[src/rtl/usb_port_switch.sv]
// usb_port_switch: hands one shared FX2 slave-FIFO bus between NUM_CH
// protocol engines. A change of the synchronised owner request first
// drains the current owner (until it reports idle or a timeout expires),
// then idles the bus for TURN_CYC turnaround cycles before granting the
// new owner.
module usb_port_switch #(
    parameter int NUM_CH    = 2,
    parameter int DATA_W    = 8,
    parameter int TURN_CYC  = 2,
    parameter int DRAIN_MAX = 255,
    localparam int CW       = $clog2(NUM_CH)
) (
    input  logic                     IFCLK,
    input  logic                     ARESETN,
    input  logic [CW-1:0]            MODE_REQ,
    input  logic                     FLAGA,
    input  logic                     FLAGB,
    input  logic [DATA_W-1:0]        DB_I,
    input  logic [NUM_CH-1:0]        ENG_IDLE,
    input  logic [NUM_CH-1:0]        SLRD_C,
    input  logic [NUM_CH-1:0]        SLWR_C,
    input  logic [NUM_CH-1:0]        SLOE_C,
    input  logic [NUM_CH-1:0]        PKTEND_C,
    input  logic [2*NUM_CH-1:0]      FIFOADR_C,
    input  logic [NUM_CH*DATA_W-1:0] DB_O_C,
    input  logic [NUM_CH*DATA_W-1:0] DB_T_C,
    output logic                     SLRD,
    output logic                     SLWR,
    output logic                     SLOE,
    output logic                     PKTEND,
    output logic [1:0]               FIFOADR,
    output logic [DATA_W-1:0]        DB_O,
    output logic [DATA_W-1:0]        DB_T,
    output logic [NUM_CH-1:0]        FLAGA_C,
    output logic [NUM_CH-1:0]        FLAGB_C,
    output logic [NUM_CH*DATA_W-1:0] DB_I_C,
    output logic [NUM_CH-1:0]        GRANT,
    output logic [CW-1:0]            ACTIVE_MODE,
    output logic                     SWITCHING,
    output logic                     DRAIN_TO
);

    typedef enum logic [1:0] {
        TURN  = 2'd0,
        OWN   = 2'd1,
        DRAIN = 2'd2
    } state_t;

    localparam logic [15:0]       TURN_LAST  = 16'(TURN_CYC - 1);
    localparam logic [15:0]       DRAIN_LAST = 16'(DRAIN_MAX - 1);
    localparam logic [NUM_CH-1:0] GRANT_ONE  = NUM_CH'(1);

    state_t              state_reg, state_next;
    logic [15:0]         cnt_reg, cnt_next;
    logic [CW-1:0]       target_reg, target_next;
    logic [CW-1:0]       active_reg, active_next;
    logic [NUM_CH-1:0]   grant_reg, grant_next;
    logic                drain_to_reg, drain_to_next;
    logic [CW-1:0]       req_meta_reg, req_s_reg;
    logic                req_valid;
    logic                owner_idle;

    // Two-flop synchroniser for the asynchronous owner request.
    always_ff @(posedge IFCLK or negedge ARESETN) begin
        if (!ARESETN) begin
            req_meta_reg <= '0;
            req_s_reg    <= '0;
        end else begin
            req_meta_reg <= MODE_REQ;
            req_s_reg    <= req_meta_reg;
        end
    end

    // Out-of-range requests are ignored; the current target stands.
    assign req_valid  = (32'(req_s_reg) < NUM_CH);
    assign owner_idle = ENG_IDLE[active_reg];

    // Switch FSM state and bookkeeping registers.
    always_ff @(posedge IFCLK or negedge ARESETN) begin
        if (!ARESETN) begin
            state_reg    <= TURN;
            cnt_reg      <= '0;
            target_reg   <= '0;
            active_reg   <= '0;
            grant_reg    <= '0;
            drain_to_reg <= 1'b0;
        end else begin
            state_reg    <= state_next;
            cnt_reg      <= cnt_next;
            target_reg   <= target_next;
            active_reg   <= active_next;
            grant_reg    <= grant_next;
            drain_to_reg <= drain_to_next;
        end
    end

    // Next-state logic: OWN -> DRAIN on a new request, DRAIN -> TURN on idle
    // or timeout, TURN -> OWN after the turnaround (restarted by new requests).
    always_comb begin
        state_next    = state_reg;
        cnt_next      = cnt_reg;
        target_next   = target_reg;
        active_next   = active_reg;
        grant_next    = grant_reg;
        drain_to_next = drain_to_reg;
        case (state_reg)
            OWN: begin
                if (req_valid && (req_s_reg != active_reg)) begin
                    state_next  = DRAIN;
                    target_next = req_s_reg;
                    cnt_next    = '0;
                end
            end
            DRAIN: begin
                // The owner keeps the bus; only the destination follows req_s.
                if (req_valid) begin
                    target_next = req_s_reg;
                end
                if (owner_idle || (cnt_reg == DRAIN_LAST)) begin
                    state_next = TURN;
                    cnt_next   = '0;
                    grant_next = '0;
                    if (!owner_idle) begin
                        drain_to_next = 1'b1;
                    end
                end else begin
                    cnt_next = cnt_reg + 16'd1;
                end
            end
            TURN: begin
                if (req_valid && (req_s_reg != target_reg)) begin
                    target_next = req_s_reg;
                    cnt_next    = '0;
                end else if (cnt_reg == TURN_LAST) begin
                    state_next  = OWN;
                    cnt_next    = '0;
                    active_next = target_reg;
                    grant_next  = GRANT_ONE << target_reg;
                end else begin
                    cnt_next = cnt_reg + 16'd1;
                end
            end
            default: begin
                state_next = TURN;
                cnt_next   = '0;
                grant_next = '0;
            end
        endcase
    end

    // FX2-side mux: idle bus in TURN, otherwise the current owner drives it.
    always_comb begin
        SLRD    = 1'b1;
        SLWR    = 1'b1;
        SLOE    = 1'b1;
        PKTEND  = 1'b1;
        FIFOADR = 2'b00;
        DB_O    = '0;
        DB_T    = '1;
        if (state_reg != TURN) begin
            SLRD    = SLRD_C[active_reg];
            SLWR    = SLWR_C[active_reg];
            SLOE    = SLOE_C[active_reg];
            PKTEND  = PKTEND_C[active_reg];
            FIFOADR = FIFOADR_C[2*active_reg +: 2];
            DB_O    = DB_O_C[active_reg*DATA_W +: DATA_W];
            DB_T    = DB_T_C[active_reg*DATA_W +: DATA_W];
        end
    end

    // Engine side: flags reach only the owner while it owns the bus; read
    // data goes to everyone.
    generate
        for (genvar gi = 0; gi < NUM_CH; gi++) begin : g_chan
            assign FLAGA_C[gi] = (grant_reg[gi] && (state_reg == OWN)) ? FLAGA : 1'b1;
            assign FLAGB_C[gi] = (grant_reg[gi] && (state_reg == OWN)) ? FLAGB : 1'b1;
            assign DB_I_C[gi*DATA_W +: DATA_W] = DB_I;
        end
    endgenerate

    assign GRANT       = grant_reg;
    assign ACTIVE_MODE = active_reg;
    assign SWITCHING   = (state_reg != OWN);
    assign DRAIN_TO    = drain_to_reg;

endmodule

[config.mk]
export PLATFORM = ihp-sg13g2
export DESIGN_NAME = usb_port_switch
export DESIGN_NICKNAME = d
export VERILOG_FILES = /design/src/rtl/usb_port_switch.sv
export SDC_FILE = /design/constraint.sdc
export NUM_CORES = 1
export LEC_CHECK = 0
export BUFFER_PORTS_ARGS = -buffer_cell sg13g2_buf_2
export CELL_PAD_IN_SITES_DETAIL_PLACEMENT = 1
export CELL_PAD_IN_SITES_GLOBAL_PLACEMENT = 1
export CORE_AREA = 20 20 124 127
export DETAILED_ROUTE_END_ITERATION = 7
export DIE_AREA = 0 0 144 147
export PLACE_DENSITY = 0.71
export SETUP_SLACK_MARGIN = 0.02
export SYNTH_ARGS = -nofsm -noshare
export SYNTH_HDL_FRONTEND = slang
export SYNTH_SLANG_ARGS = --single-unit
[constraint.sdc]
create_clock -name IFCLK -period 1.8 [get_ports IFCLK]
set_input_delay 0.54 -clock IFCLK [delete_from_list [all_inputs] [get_ports IFCLK]]
set_output_delay 0.54 -clock IFCLK [all_outputs]
set_load 0.05 [all_outputs]
Word-level counts from Yosys, hierarchy flattened

Index checks and enable logic that the tools add are counted.
W data, S select, Z words.

$lt $le $gt $ge: 1
Mux-type cells: 37
Equality and inequality tests: 12
Bitwise logic cells: 3
Reductions and logical operators: 11
Shifts and indexed selects: 4
Add/subtract/negate cells: 1

Operators with widths:

| kind                    | number |
|---|---|
| $mux W16                | 4 |
| $pmux W16 S3            | 1 |
| $shiftx A16 B5 Y8       | 2 |
| $mux W1                 | 20 |
| $add A16 B1 Y16 const B | 1 |
| $eq A16 B1 Y1 const B   | 1 |
| $eq A16 B8 Y1 const B   | 1 |
| $mux W8                 | 2 |
| $mux W2                 | 7 |
| $pmux W2 S3             | 2 |
| $ne A2 B2 Y1 const B    | 5 |
| $reduce_and A3 Y1       | 3 |
| $reduce_and A4 Y1       | 2 |
| $shiftx A4 B3 Y2        | 1 |
| $not A1 Y1              | 3 |
| $pmux W1 S3             | 1 |
| $reduce_bool A3 Y1      | 1 |
| $eq A2 B1 Y1 const B    | 1 |
| $eq A2 B2 Y1 const B    | 1 |
| $logic_and A1 B1 Y1     | 2 |
| $logic_not A2 Y1        | 1 |
| $lt A1 B2 Y1 const B    | 1 |
| $ne A1 B1 Y1            | 2 |
| $ne A2 B1 Y1 const B    | 1 |
| other kinds (3)         | 3 |

Output and inout bits: 47
Bits in registers: 25

Depth between registers and ports, before layout

Gate-level depths: netlist of run 1.

Depth in word-level cells: 5
Depth in mapped cells: 7
Depth with buffers taken out: 5

Worst setup path after synthesis of run 1

No wires, ideal clock.

Path kind: register to output
From: register active_reg, in the netlist ACTIVE_MODE
To: output DB_T[0]
Arrival: 1.108 ns
Setup slack: 0.152 ns
Stages on the path, launching flop included: 6
Buffers on the path: 2
Cell sequence: dfrbpq_1 > buf_4 > inv_1 > buf_1 > nand2_1 > nand3_1

Longest elaborated chain between the ends: 2

Ends and longest elaborated chain:

| element                  | line | source |
|---|---|---|
| start: declaration       | 56   | `logic [CW-1:0] active_reg, active_next;` |
| start signal: assignment | 91   | `active_reg <= active_next;` |
| $shiftx A16 B5 Y8        | 167  | `DB_T = DB_T_C[active_reg*DATA_W +: DATA_W];` |
| $mux W8                  | 160  | `if (state_reg != TURN) begin` |
| end: declaration         | 33   | `output logic [DATA_W-1:0] DB_T,` |

No other way between the ends.

Worst setup path in the final report of run 1

From: register active_reg, in the netlist ACTIVE_MODE
To: output DB_T[6]

Same word-level chain as after synthesis.

==> results of run 1 <==
[cell families after synthesis]
kind of cell,after synthesis,share of synthesized area
AO/OA/AOI/OAI,28,0.08593
XOR/XNOR,17,0.07843
buffers and inverters,33,0.08766
flip-flops,25,0.3893
multiplexers,1,0.005767
AND/OR/NAND/NOR,125,0.3529
[worst reg2reg max path, stage by stage, from the launching register on]
cell and delay [ns]:
dfrbpq_1 0.25, buf_1 0.16, xnor2_1 0.13, a21oi_2 0.17, buf_1 0.21, nand4_1 0.19, xor2_1 0.13, nor2_1 0.07
[power groups by stage]
stage	Combinational, W	Sequential (W)	Clock, W
after floorplan	0.000773	0.000936	0
after CTS	0.00107	0.000904	0.000237
after global routing	0.00114	0.000911	0.000258
after detailed placement	0.00107	0.000913	0
final	0.00105	0.000903	0.000227
after global placement	0.00105	0.000910	0
[cell type report]
type                            count  area (µm²)  share of cell area
Sequential cell                    25        1225              0.3173
Clock inverter                      3       16.33            0.004231
Multi-Input combinational cell    171        1646              0.4264
Inverter                            7       38.10            0.009873
Timing Repair Buffer               98       861.8              0.2233
Clock buffer                        5       72.58             0.01881
[layer usage]
metal	wire length [µm]	track usage	share of wire
Metal2	5216	0.1545	0.65
Metal3	2785	0.06211	0.35
Metal4	22	0.0006642	0.0027
Metal5	0	0	0
[layout by cell type, fill, tap and decap left out, types with 3 or more instances in the layout]
cell	Yosys	layout
and2_1	5	5
xnor2_1	3	3
nand4_1	4	4
nand3_1	19	19
nor2_2	10	10
buf_1	21	15
nor2_1	11	11
buf_4	2	5
nand2_1	56	56
o21ai_1	9	9
or2_1	3	3
dfrbpq_1	25	25
or4_1	3	3
xor2_1	14	14
inv_1	7	10
a21oi_2	3	3
buf_2	1	83
a21oi_1	16	16
[worst max path at each step]
stage | from | endpoint | slack (ns) | cells past startpoint
after floorplan | ACTIVE_MODE | DB_T[0] | 0.15 | 5
after global placement | ENG_IDLE[1] | cnt_reg[15] | 0.29 | 7
after detailed placement | ENG_IDLE[0] | cnt_reg[15] | 0.25 | 7
after CTS | ACTIVE_MODE | DB_O[7] | 0.12 | 5
after global routing | ACTIVE_MODE | DB_T[2] | 0.05 | 5
final | ACTIVE_MODE | DB_T[6] | 0.16 | 5
[metrics by stage]
| step | setup WS [ns] | total power, W | cell area, µm² | cells | hold WS, ns |
|---|---|---|---|---|---|
| 4_1_cts | 0.1153 | 0.002211 | 3857 | 309 | 0.1990 |
| 5_1_grt | 0.05327 | 0.002311 | 3859 | 309 | 0.2016 |
| 3_3_place_gp | 0.2893 | 0.001962 | 3769 | 301 | 0.1844 |
| 3_5_place_dp | 0.2512 | 0.001981 | 3769 | 301 | 0.1848 |
| 2_1_floorplan | 0.1522 | 0.001709 | 3146 | 229 | 0.1836 |
| 6_report | 0.1613 | 0.002185 | 3859 | 309 | 0.1975 |
==> flow_summary.json, run 1 <==
{
  "root_buffer": "buf_4",
  "drv_cap": 0,
  "hold_violations": 0,
  "syn-num-nets": 288,
  "setup-violations-final": 0,
  "p_comb_frac": 0.483,
  "nFillCells": 821,
  "crit_path_frequent_cell": "buf_1",
  "fp-row-count": 27,
  "setup_tns_ns": 0,
  "grt_max_degree": 9,
  "power_frac_seq": 0.413,
  "period_minus_slack_ns": 1.639,
  "cts_buffer_depth": 2,
  "slowest_delay_ns": 0.25,
  "regToRegEndpoint": "cnt_reg[7]",
  "end_kind": "primary output",
  "swShare": 0.4183,
  "coreArea_mm2": 0.01058,
  "htree_levels": 2,
  "r2r_cells": 7,
  "io_pins": 106,
  "min_to": "req_s_reg",
  "grt_overflow": 0,
  "clk_pin_slew_ns": 0.05,
  "synth_top_area_frac": 0.3893,
  "drc": 0,
  "worst_pin_slew_ns": 0.2408,
  "crit_chain": "buf_1 > buf_1 > nand2_1 > nand3_1 > buf_2",
  "worstSetupPathType": "flop to primary output",
  "cts_sinks": 25,
  "clk_latency_ns": 0.20,
  "vias_per_cell": 5.453,
  "cp_max_fo": 8,
  "slew_headroom": 0.9040,
  "synth_area_mm2": 0.003146,
  "final_util": 0.3647,
  "numCtsBuffers": 5,
  "critical-path-top-delay-family": "buffers and inverters",
  "cp.arrival_ns": 1.10,
  "cts_resized": 0,
  "syn_area_per_cell_um2": 13.74,
  "fin_skew_ns": 0.002963,
  "gp_congestion": 0.5435,
  "nNetsFinal": 367,
  "drive_above_1_share": 0.3430,
  "power.internal_w": 0.001271,
  "cp-start-kind": "flop",
  "crit_slowest_cell": "dfrbpq_1",
  "leakagePower_nw": 402.5,
  "nWellTaps": 0,
  "die_h_um": 147,
  "vdd.ir_drop.worst_uv": 8194,
  "crit_buf_inv": 3,
  "grt_pass1_wl_mm": 12.33,
  "slew_viol_final": 0,
  "n_antenna_cell": 0,
  "vias": 1685,
  "reg2reg_slack_ns": 0.36,
  "seq_area_frac_synth": 0.3893,
  "cts_tree": "built",
  "grt_usage": 0.05104,
  "p_sw_w": 0.0009138,
  "yosys.area.top_type": "dfrbpq_1",
  "postRouteAntennaNets": 0,
  "r2r-start": "ACTIVE_MODE",
  "synth_cell_type_count": 30,
  "wirelength_mm": 8.024,
  "dp.final_hpwl_mm": 6.786,
  "synth.most_common_cell": "nand2_1",
  "largest_reg_flops": 16,
  "pwr-share-clk": 0.104,
  "synthesis.instances": 229,
  "required_ns": 1.26,
  "die_w_um": 144,
  "antenna_found_initial": 0,
  "hold_path_class": "flop to flop",
  "whs_path_depth": 0,
  "min_from": "req_meta_reg",
  "initial_core_util": 0.2973,
  "drv_fanout": 0,
  "wl_per_cell_um": 25.97,
  "yosys_warnings": 1,
  "netlist_top_cells_area": "dfrbpq_1, nand2_1, xor2_1",
  "status": "finished, final reports clean",
  "io_buffer_count": 81,
  "synth_commonest_cells": "nand2_1, dfrbpq_1, buf_1, nand3_1, a21oi_1",
  "area_growth_pct": 22.66,
  "post-cts-setup-buffers": 0,
  "hold_buffers": 0,
  "fmax_mhz": 610.2,
  "synthFlopType": "dfrbpq_1",
  "grt_pass1_vias": 1774,
  "yosys_register_bits": 25,
  "dr.pass1.iters": 4,
  "die_area_mm2": 0.02117,
  "rsz0062_at_grt": "false",
  "drt-initial-drc-count": 65,
  "finalCritPeriodShare": 0.9104,
  "cellPowerDensity_mw_per_mm2": 566.1
}
Power figures use the tool's default switching activity.
==> run 2, diff against run 1 <==
clock period = 1.6 ns   (was 1.8 ns; I/O delays follow)
==> flow_summary.json, run 2 (synthesis gave the netlist of run 1 again) <==
{
  "io_buffer_count": 81,
  "rsz0062_at_grt": "false",
  "cp-startpoint": "state_reg[1]",
  "wl_metal4_um": 24,
  "grt_pass1_wl_mm": 12.77,
  "required_ns": 1.12,
  "grt_usage": 0.05330,
  "n_antenna_cell": 0,
  "gp_congestion": 0.5358,
  "root_buffer": "buf_4",
  "pre_cts_slack_ns": 0.2166,
  "vias": 1669,
  "finalCritPeriodShare": 0.9127,
  "drv_fanout": 0,
  "cp_max_fo": 8,
  "end_kind": "primary output",
  "cp-start-kind": "flop",
  "leakagePower_nw": 403.6,
  "area_growth_pct": 23.47,
  "final_util": 0.3671,
  "period_minus_slack_ns": 1.460,
  "slew_viol_final": 0,
  "metal3RoutedLength_mm": 2.765,
  "io_pins": 106,
  "r2r_cells": 7,
  "vias_per_cell": 5.367,
  "cts_tree": "built",
  "r2r-start": "ACTIVE_MODE",
  "whs_path_depth": 0,
  "status": "finished, final reports clean",
  "cp.arrival_ns": 0.98,
  "layout_common_cells": "buf_2, nand2_1, dfrbpq_1, nand3_1, a21oi_1",
  "drc": 0,
  "grt_overflow": 0,
  "stdcell_count": 311,
  "cellPowerDensity_mw_per_mm2": 638.0,
  "hold_path_class": "flop to flop",
  "drt-initial-drc-count": 81,
  "layout_commonest_cell": "buf_2",
  "dp.final_hpwl_mm": 6.944,
  "power.total_w": 0.002478,
  "grt_max_degree": 9,
  "grt_pass1_vias": 1824,
  "postRouteAntennaNets": 0,
  "min_from": "req_meta_reg",
  "coreArea_mm2": 0.01058,
  "nNetsFinal": 369,
  "largest_reg_flops": 16,
  "die_w_um": 144,
  "vdd.ir_drop.worst_uv": 19450,
  "setup-violations-final": 0,
  "drv_cap": 0,
  "hold_buffers": 0,
  "dr.pass1.iters": 4,
  "drt-metal2-wl_mm": 5.423,
  "clk_latency_ns": 0.19,
  "numCtsBuffers": 5,
  "worst_pin_slew_ns": 0.2177,
  "wl_per_cell_um": 26.41,
  "post-cts-setup-buffers": 0,
  "fp-row-count": 27,
  "htree_levels": 2,
  "fmax_mhz": 684.8,
  "dp.cells": 303,
  "cts_buffer_depth": 2,
  "wirelength_mm": 8.213,
  "antenna_found_initial": 0,
  "drive_above_1_share": 0.3601,
  "finalWorstSetupSlack_ns": 0.1397,
  "slew_headroom": 0.9132,
  "setup_tns_ns": 0,
  "initial_core_util": 0.2973,
  "fin_skew_ns": 0.003932,
  "die_h_um": 147,
  "nWellTaps": 0,
  "hold_violations": 0,
  "nFillCells": 829,
  "die_area_mm2": 0.02117,
  "clk_pin_slew_ns": 0.05,
  "worstSetupPathType": "flop to primary output",
  "cts_sinks": 25
}
==> run 2: per-stage QoR <==
step                      hold slack, ns  area [µm²]
after floorplan                   0.1836        3148
after global placement            0.1849        3787
after detailed placement          0.1848        3787
after CTS                         0.1976        3876
after global routing              0.2081        3885
final                             0.1981        3885
==> run 2: cell type report <==
type	count	area, µm²	area share
clock buffer	5	72.58	0.01868
clock inverter	3	16.33	0.004204
inverter	7	39.92	0.01028
multi-input combinational	171	1647	0.4241
sequential	25	1227	0.3157
timing repair buffer	100	881.8	0.2270
==> run 2: per-layer routing <==
| metal | GRT usage | part of all wire | up-vias |
|---|---|---|---|
| Metal1 | - | - | 921 |
| Metal4 | 0.0004428 | 0.0029 | 0 |
| Metal5 | 0 | 0 | - |
| Metal3 | 0.06537 | 0.34 | 4 |
| Metal2 | 0.1609 | 0.66 | 744 |
==> run 2: worst max-delay path, cell delays in order (launching register included) <==
cell and delay, ns:
dfrbpq_1 0.25, or2_2 0.17, buf_2 0.13, nand3_1 0.09, buf_2 0.16
==> run 2: timing repair <==
action / CTS / global route
setup endpoints to repair: 0 / 16
hold endpoints to repair: 0 / 0
gates resized for setup: 0 / 5
==> run 2: path summary, 6_finish.rpt <==
check / slack, ns / end
worst max-delay path: 0.14 / DB_T[0]
worst min-delay path: 0.20 / req_s_reg
worst max register to register: 0.25 / cnt_reg[7]
worst min register to register: 0.20 / req_s_reg
max in group asynchronous: 0.80 / GRANT[1]
min in group asynchronous: 0.51 / cnt_reg[12]
==> run 2: power by group <==
part	switching, W	internal, W
logic	0.000836	0.000367
registers	0.0000620	0.000958
clock network	0.000133	0.000121
total	0.00103	0.00145
==> run 3, diff against run 2 <==
CORE_AREA = 20 20 119 132   (was 20 20 124 127)
DIE_AREA = 0 0 139 152   (was 0 0 144 147)
SKIP_LAST_GASP = 1   (was not set)
==> flow_summary.json, run 3 (synthesis gave the netlist of run 1 again) <==
{
  "status": "finished, final reports clean",
  "vias_per_cell": 5.458,
  "fmax_mhz": 670.1,
  "grt_pass1_vias": 1714,
  "layout_common_cells": "buf_2, nand2_1, dfrbpq_1, nand3_1, buf_1",
  "die_area_mm2": 0.02113,
  "fin_skew_ns": 0.003258,
  "cp_max_fo": 8,
  "dp.final_hpwl_mm": 7.083,
  "setup-violations-final": 0,
  "io_buffer_count": 81,
  "slew_headroom": 0.9111,
  "cts_sinks": 25,
  "clk_latency_ns": 0.20,
  "finalCritPeriodShare": 0.9327,
  "cts_resized": 1,
  "cp-start-kind": "flop",
  "wirelength_mm": 8.347,
  "end_kind": "primary output",
  "leakagePower_nw": 393.9,
  "setup_tns_ns": 0,
  "worstSetupPathType": "flop to primary output",
  "pre_cts_slack_ns": 0.1559,
  "fin_hold_ws_ns": 0.1992,
  "htree_levels": 2,
  "cts_tree": "built",
  "worst_pin_slew_ns": 0.2228,
  "cellPowerDensity_mw_per_mm2": 643.4,
  "crit_path_frequent_cell": "buf_2",
  "drv_cap": 0,
  "grt_overflow": 0,
  "postRouteAntennaNets": 0,
  "numCtsBuffers": 5,
  "grt_max_degree": 9,
  "grt_usage": 0.05164,
  "drt-initial-drc-count": 77,
  "area_growth_pct": 23.82,
  "slew_viol_final": 0,
  "root_buffer": "buf_4",
  "drc": 0,
  "nWellTaps": 0,
  "drive_above_1_share": 0.3526,
  "vdd.ir_drop.worst_uv": 7168,
  "crit_slowest_cell": "dfrbpq_1",
  "post-cts-setup-buffers": 0,
  "grt_pass1_wl_mm": 12.23,
  "largest_reg_flops": 16,
  "drv_fanout": 0,
  "crit_buf_inv": 2,
  "rsz0062_at_grt": "false",
  "die_w_um": 139,
  "cts_buffer_depth": 2,
  "gp_congestion": 0.5964,
  "hold_path_class": "flop to flop",
  "hold_buffers": 0,
  "period_minus_slack_ns": 1.492,
  "nNetsFinal": 370,
  "critical-path-top-delay-family": "buffers and inverters",
  "initial_core_util": 0.3021,
  "dr.pass1.iters": 4,
  "slowest_delay_ns": 0.25,
  "clk_pin_slew_ns": 0.05,
  "vias": 1703,
  "fp-row-count": 28,
  "die_h_um": 152,
  "cp.arrival_ns": 1.01,
  "antenna_found_initial": 0,
  "coreArea_mm2": 0.01041,
  "wl_per_cell_um": 26.75,
  "hold_violations": 0,
  "crit_chain": "or2_2 > buf_2 > nand3_1 > buf_2",
  "finalWorstSetupSlack_ns": 0.1077,
  "n_antenna_cell": 0,
  "required_ns": 1.12,
  "io_pins": 106,
  "layout_commonest_cell": "buf_2"
}
## run 3: cell count changes in the layout (fill, tap and decap cells not counted)
cell / delta
nor2b_2: +1
inv_1: +1
buf_2: -3
inv_2: -1
buf_1: +3
nor2b_1: -1
buf_4: +1
## run 3: layer usage
layer,GRT usage,vias to the layer above,wire [µm]
Metal3,0.08720,11,4054
Metal2,0.1231,769,4242
Metal1,-,923,-
Metal5,0,-,0
Metal4,0.0002167,0,50
## run 3: cell type report
| cell class | instances | area (µm²) |
|---|---|---|
| inverter | 7 | 38.10 |
| sequential | 25 | 1227 |
| clock inverter | 3 | 16.33 |
| timing repair buffer | 101 | 890.9 |
| clock buffer | 5 | 72.58 |
| multi-input combinational | 171 | 1651 |
| fill | 789 | 6519 |
## run 3: through the flow
stage / utilization / std cells / total power (W) / instance area, µm²
6_report: 0.3740 / 312 / 0.002506 / 3896
5_1_grt: 0.3740 / 312 / 0.002636 / 3896
4_1_cts: 0.3728 / 312 / 0.002519 / 3883
3_5_place_dp: 0.3641 / 304 / 0.002252 / 3792
3_3_place_gp: 0.3641 / 304 / 0.002230 / 3792
2_1_floorplan: - / 229 / 0.001925 / 3148
## run 3: final timing paths
check	from	endpoint	slack (ns)	cells after the start
max in group asynchronous	ARESETN	state_reg[1]	0.81	2
min in group asynchronous	ARESETN	req_s_reg	0.54	1
setup / recovery	state_reg[1]	DB_T[2]	0.11	4
setup reg to reg	ACTIVE_MODE	cnt_reg[8]	0.28	8
hold / removal	req_meta_reg	req_s_reg	0.20	0
hold reg to reg	req_meta_reg	req_s_reg	0.20	0
## run 3: report_power, final
group          total [W]  internal, W  switching (W)
combinational    0.00122     0.000371       0.000853
sequential       0.00102     0.000957      0.0000606
clock           0.000265     0.000121       0.000144
total            0.00251      0.00145        0.00106
